### src/rtl/qoa_slice_decoder.sv
// Mono QOA slice decoder: loads a per-frame LMS state, then turns 8-byte slices
// into 20 signed 16-bit PCM samples each, one shared multiplier for prediction.
module qoa_slice_decoder #(
    parameter int FRAME_SLICES = 256,
    parameter int CNT_W        = 8
) (
    input  logic        clk,
    input  logic        rst,
    input  logic        new_frame,
    input  logic [7:0]  in_data,
    input  logic        in_valid,
    output logic        in_ready,
    output logic [15:0] out_sample,
    output logic        out_valid,
    input  logic        out_ready,
    output logic        busy
);

    typedef enum logic [2:0] {
        LOAD_LMS,
        LOAD_SLICE,
        PREDICT,
        RECON,
        OUTPUT
    } state_t;

    localparam logic [CNT_W-1:0] LAST_SLICE = CNT_W'(FRAME_SLICES - 1);

    state_t state_reg, state_next;

    logic               ready_en_reg;
    logic [3:0]         byte_cnt_reg;
    logic [CNT_W-1:0]   slice_cnt_reg;
    logic [4:0]         k_reg;
    logic [1:0]         pcnt_reg;
    logic [63:0]        slice_reg;
    logic signed [15:0] history_reg [4];
    logic signed [15:0] weights_reg [4];
    logic signed [31:0] acc_reg;
    logic signed [15:0] r_reg;
    logic [15:0]        out_sample_reg;
    logic               out_valid_reg;

    logic               in_xfer;
    logic               out_fire;
    logic signed [15:0] mul_a, mul_b;
    logic signed [31:0] prod;
    logic [5:0]         q_shift;
    logic [2:0]         q_sel;
    logic signed [15:0] r_val;
    logic signed [17:0] sum18;
    logic [15:0]        s_val;
    logic signed [15:0] delta;
    logic signed [15:0] weight_upd [4];
    logic signed [15:0] hist_shift [4];

    // Dequantisation ROM: 4 magnitudes per scale factor, odd q selects the negative entry.
    function automatic logic signed [15:0] dequant(input logic [3:0] sf, input logic [2:0] q);
        logic [59:0] row;
        logic [14:0] mag;
        case (sf)
            4'd0:    row = {15'd1,    15'd3,    15'd5,    15'd7};
            4'd1:    row = {15'd5,    15'd18,   15'd32,   15'd49};
            4'd2:    row = {15'd16,   15'd53,   15'd95,   15'd147};
            4'd3:    row = {15'd34,   15'd113,  15'd203,  15'd315};
            4'd4:    row = {15'd63,   15'd210,  15'd378,  15'd588};
            4'd5:    row = {15'd104,  15'd345,  15'd621,  15'd966};
            4'd6:    row = {15'd158,  15'd528,  15'd950,  15'd1477};
            4'd7:    row = {15'd228,  15'd760,  15'd1368, 15'd2128};
            4'd8:    row = {15'd316,  15'd1053, 15'd1895, 15'd2947};
            4'd9:    row = {15'd422,  15'd1405, 15'd2529, 15'd3934};
            4'd10:   row = {15'd548,  15'd1828, 15'd3290, 15'd5117};
            4'd11:   row = {15'd696,  15'd2320, 15'd4176, 15'd6496};
            4'd12:   row = {15'd868,  15'd2893, 15'd5207, 15'd8099};
            4'd13:   row = {15'd1064, 15'd3548, 15'd6386, 15'd9933};
            4'd14:   row = {15'd1286, 15'd4288, 15'd7718, 15'd12005};
            default: row = {15'd1536, 15'd5120, 15'd9216, 15'd14336};
        endcase
        case (q[2:1])
            2'd0:    mag = row[59:45];
            2'd1:    mag = row[44:30];
            2'd2:    mag = row[29:15];
            default: mag = row[14:0];
        endcase
        return q[0] ? 16'd0 - {1'b0, mag} : {1'b0, mag};
    endfunction

    assign in_xfer    = in_valid & in_ready;
    assign out_fire   = out_valid_reg & out_ready;
    assign out_sample = out_sample_reg;
    assign out_valid  = out_valid_reg;

    always_comb begin
        mul_a   = history_reg[pcnt_reg];
        mul_b   = weights_reg[pcnt_reg];
        prod    = {{16{mul_a[15]}}, mul_a} * {{16{mul_b[15]}}, mul_b};
        q_shift = 6'(k_reg) * 6'd3;
        q_sel   = 3'(slice_reg >> (6'd57 - q_shift));
        r_val   = dequant(slice_reg[63:60], q_sel);
        // acc[30:13] is the low 18 bits of acc >>> 13; the sum is clamped in 18 bits.
        sum18   = acc_reg[30:13] + {{2{r_val[15]}}, r_val};
        if (sum18 > 18'sd32767)
            s_val = 16'h7fff;
        else if (sum18 < -18'sd32768)
            s_val = 16'h8000;
        else
            s_val = sum18[15:0];
        delta   = r_reg >>> 4;
    end

    genvar gi;
    generate
        for (gi = 0; gi < 4; gi++) begin : g_lane
            assign weight_upd[gi] = weights_reg[gi] + (history_reg[gi][15] ? -delta : delta);
            if (gi < 3) begin : g_mid
                assign hist_shift[gi] = history_reg[gi+1];
            end else begin : g_top
                assign hist_shift[gi] = out_sample_reg;
            end
        end
    endgenerate

    always_ff @(posedge clk) begin
        if (rst)
            state_reg <= LOAD_LMS;
        else
            state_reg <= state_next;
    end

    always_comb begin
        state_next = state_reg;
        case (state_reg)
            LOAD_LMS:   if (in_xfer && byte_cnt_reg == 4'd15) state_next = LOAD_SLICE;
            LOAD_SLICE: if (in_xfer && byte_cnt_reg == 4'd7)  state_next = PREDICT;
            PREDICT:    if (pcnt_reg == 2'd3) state_next = RECON;
            RECON:      state_next = OUTPUT;
            OUTPUT: begin
                if (out_fire) begin
                    if (k_reg != 5'd19)
                        state_next = PREDICT;
                    else if (slice_cnt_reg == LAST_SLICE)
                        state_next = LOAD_LMS;
                    else
                        state_next = LOAD_SLICE;
                end
            end
            default:    state_next = LOAD_LMS;
        endcase
        if (new_frame)
            state_next = LOAD_LMS;
    end

    always_comb begin
        in_ready = ready_en_reg & (state_reg == LOAD_LMS || state_reg == LOAD_SLICE);
        busy     = !(state_reg == LOAD_LMS && byte_cnt_reg == 4'd0);
    end

    // new_frame behaves like reset except that the last sample stays visible.
    always_ff @(posedge clk) begin
        if (rst || new_frame) begin
            ready_en_reg  <= 1'b0;
            byte_cnt_reg  <= '0;
            slice_cnt_reg <= '0;
            k_reg         <= '0;
            pcnt_reg      <= '0;
            slice_reg     <= '0;
            acc_reg       <= '0;
            r_reg         <= '0;
            out_valid_reg <= 1'b0;
            for (int i = 0; i < 4; i++) begin
                history_reg[i] <= '0;
                weights_reg[i] <= '0;
            end
            if (rst)
                out_sample_reg <= '0;
        end else begin
            ready_en_reg <= 1'b1;
            case (state_reg)
                LOAD_LMS: begin
                    if (in_xfer) begin
                        for (int i = 0; i < 4; i++) begin
                            if (byte_cnt_reg[2:1] == 2'(i)) begin
                                if (!byte_cnt_reg[3] && !byte_cnt_reg[0]) history_reg[i][15:8] <= in_data;
                                if (!byte_cnt_reg[3] &&  byte_cnt_reg[0]) history_reg[i][7:0]  <= in_data;
                                if ( byte_cnt_reg[3] && !byte_cnt_reg[0]) weights_reg[i][15:8] <= in_data;
                                if ( byte_cnt_reg[3] &&  byte_cnt_reg[0]) weights_reg[i][7:0]  <= in_data;
                            end
                        end
                        byte_cnt_reg <= byte_cnt_reg + 4'd1;
                    end
                end
                LOAD_SLICE: begin
                    if (in_xfer) begin
                        slice_reg <= {slice_reg[55:0], in_data};
                        if (byte_cnt_reg == 4'd7) begin
                            byte_cnt_reg <= '0;
                            k_reg        <= '0;
                            pcnt_reg     <= '0;
                        end else begin
                            byte_cnt_reg <= byte_cnt_reg + 4'd1;
                        end
                    end
                end
                PREDICT: begin
                    acc_reg  <= ((pcnt_reg == 2'd0) ? 32'sd0 : acc_reg) + prod;
                    pcnt_reg <= pcnt_reg + 2'd1;
                end
                RECON: begin
                    out_sample_reg <= s_val;
                    out_valid_reg  <= 1'b1;
                    r_reg          <= r_val;
                end
                OUTPUT: begin
                    if (out_fire) begin
                        out_valid_reg <= 1'b0;
                        for (int i = 0; i < 4; i++) begin
                            weights_reg[i] <= weight_upd[i];
                            history_reg[i] <= hist_shift[i];
                        end
                        if (k_reg != 5'd19) begin
                            k_reg <= k_reg + 5'd1;
                        end else begin
                            k_reg         <= '0;
                            slice_cnt_reg <= (slice_cnt_reg == LAST_SLICE) ? '0 : slice_cnt_reg + 1'b1;
                        end
                    end
                end
                default: ;
            endcase
        end
    end

endmodule

### config.mk
export PLATFORM = asap7
export DESIGN_NAME = qoa_slice_decoder
export DESIGN_NICKNAME = d
export VERILOG_FILES = /design/src/rtl/qoa_slice_decoder.sv
export SDC_FILE = /design/constraint.sdc
export NUM_CORES = 2
export LEC_CHECK = 0
export BUFFER_PORTS_ARGS = -buffer_cell BUFx2_ASAP7_75t_R
export CORE_ASPECT_RATIO = 1.25
export CORE_MARGIN = 1
export CORE_UTILIZATION = 50
export CORNER = BC
export CTS_CLUSTER_DIAMETER = 40
export DETAILED_ROUTE_END_ITERATION = 16
export GPL_TIMING_DRIVEN = 0
export PLACE_DENSITY_LB_ADDON = 0.12
export RECOVER_POWER = 25
export SLEW_MARGIN = 20
export SYNTH_ARGS = -nofsm -noshare
export SYNTH_HDL_FRONTEND = slang
export SYNTH_SLANG_ARGS = --single-unit
### constraint.sdc
# times in ps, capacitances in fF
create_clock -name clk -period 2130 [get_ports clk]
set_input_delay 0 -clock clk [delete_from_list [all_inputs] [get_ports clk]]
set_output_delay 0 -clock clk [all_outputs]
set_load 0.5 [all_outputs]
==> run summary <==
Outcome -> finished clean
Post-synth top cells -> 730 x INVx1, 371 x AND2x2, 323 x DFFHQNx1
Max Slew Vio Count -> 0
Vias in the first global route -> 33349
Sink Count -> 323
Worst-Margin Slew -> 122 ps
Post-synth top area share -> 0.194
Post-place setup slack -> 864 ps
Top post-synthesis cells by area -> DFFHQNx1 19%, FAx1 12%, XNOR2x2 7.1%
Synth area leader -> DFFHQNx1
Yosys cell types -> 52
Placed Cells -> 4538
I/O Buffers -> 30
Final cell count without fillers -> 4616
Hold-fix buffers, CTS -> 46
Tmin final -> 1287 ps
Ys flop type -> DFFHQNx1
I/O pin total -> 32
Detail Placement HPWL -> 10600 µm
Worst skew pair latency -> 72 ps
Overall Power -> 487 µW
Reg clk slew, reported paths -> 18 ps
Die Width -> 29.9 µm
Arrival @ worst endpoint -> 1346 ps
Gpl congestion -> 0.628
Synthesis warning total -> 1
Die Area -> 0.00110 mm²
Mapped Nets -> 4492
GRT Util Overall -> 0.141
Worst path most repeated cell -> BUFx2
Post-route ant nets -> 0
Setup TNS -> 0 ps
Period utilization -> 0.604
# nets final -> 4588
Gate count of the mapped netlist -> 4187
CTS Buf Count -> 18
P&R area growth vs syn -> 4.56%
Count leader, synth -> INVx1
WL M4 -> 969 µm
Die height -> 36.9 µm
Row count -> 128
WL/cell -> 2.85 µm
Worst VDD drop -> 0.000667 V
Fillers -> 5501
Pwr/cell area -> 959 mW/mm²
Iteration count of the initial detailed-routing pass -> 7
Hold slack -> 4.41 ps
Slew HR -> 0.619
Crit path launch type -> flip-flop
Maxcap violations -> 0
Unrepaired setup endpoints after global routing -> false
Layout cell share with drive strength beyond 1 -> 0.383
Drt drc -> 0
Post-CTS sizing -> 0
N_diodes -> 0
Starting Density -> 0.505
Pleak -> 0.384 µW
Netlist Area Pre-Place -> 486 µm²
H-tree Lvls -> 1
First-pass GRT wire length -> 19300 µm
Worst setup margin -> 843 ps
Sequential share of the synthesized area -> 0.194
DR iter-0 viols -> 830
Clock buffer depth -> 3
Worst Hold Class -> in -> reg
Syn_area_per_cell -> 0.116 µm²
Wire length on M3 -> 7270 µm
CTS tree -> built
Setup Fix Bufs, Post-CTS -> 0
Critical-path top delay cell -> FAx1
Vias per inst -> 7.94
Clock Tree Root -> BUFx8
WL M2 -> 4660 µm
Peak Freq -> 777 MHz
Core area -> 963 µm²
Setup-failing EPs final -> 0
Ys async rst share -> 0
Crit path kind -> reg -> reg
Critical Path RT -> 2189 ps
Crit path capture type -> flip-flop
Final Hold Fails -> 0
Clock skew -> 8.34 ps
CP max FO -> 10
Overflow after GRT -> 0
Via count -> 36654
Flops & latches, synth -> 323
Max incr delay on CP -> 73 ps
Largest net degree at the start of global routing -> 26
Total Wirelength -> 13200 µm
-- placed cells by master (no fill, tap or decap), drive strengths merged, types with 25 or more instances in the layout --
master,count
AND3,110
OR4,25
XNOR2,217
AO22,36
OR3,129
BUF,404
OA211,243
NAND2,243
MAJ,76
FA,292
AND2,372
OR2,80
OAI21,56
NOR2,148
OAI22,29
AO21,275
AO32,34
AOI21,71
AO221,65
INV,736
DFFHQN,323
XOR2,61
AND4,31
OA21,119
-- layout make-up --
class	instances	area (µm²)	share of cell area
Timing Repair Buffer	76	5.54	0.0109
Inverter	731	32.0	0.0629
Clock buffer	27	6.81	0.0134
Buffer	301	22.3	0.0438
Sequential cell	323	94.2	0.185
Tap cell	321	9.36	0.0184
Clock inverter	5	0.496	0.000975
Multi-Input combinational cell	2832	338	0.664
-- worst max-delay path, delay by kind of cell, from the launching register on --
family	cells	cell delay, ps
XOR/XNOR	2	55
buffers and inverters	11	333
adder cells (fa/ha/maj)	12	425
flip-flops	1	41
AO/OA/AOI/OAI	10	264
AND/OR/NAND/NOR	6	128
-- logic make-up (layout without fill, tap and decap cells) --
| logic type | Yosys count | count (layout) | share of synthesized area |
|---|---|---|---|
| and+or+nand+nor | 1169 | 1169 | 0.216 |
| buffers and inverters | 1032 | 1140 | 0.112 |
| AOI/OAI and AO/OA | 1017 | 1017 | 0.244 |
| adders and majority gates | 368 | 368 | 0.143 |
| DFF | 323 | 323 | 0.194 |
| xor gates and xnor gates | 278 | 278 | 0.0917 |
-- power breakdown --
part	internal (µW)	switching, µW	leakage (µW)
clock	90.3	87.0	0.00706
sequential	230	2.20	0.0529
combinational	32.1	45.4	0.324
total	352	135	0.384
-- stage by stage --
step	utilization	area [µm²]
floorplan	-	486
CTS	0.528	509
finish	0.528	509
detailed placement	0.517	498
global route	0.528	509
global placement	0.517	498
-- final timing paths --
path	cells after the start	endpoint	startpoint	slack, ps
worst max-delay path	41	acc_reg[30]	flip-flop	843
worst min register to register	1	history_reg[0][2]	history_reg[0][2]	36
worst max register to register	41	acc_reg[30]	flip-flop	843
worst min-delay path	5	flip-flop	new_frame	4
-- metal layers --
layer	vias up	global-route usage	part of all wire
M5	0	0.0206	0.021
M7	-	0	0
M3	1936	0.332	0.55
M4	158	0.0159	0.074
M2	21265	0.306	0.35
M6	0	0	0
M1	13295	-	-
Note: power is estimated with default switching activity, not from simulation.
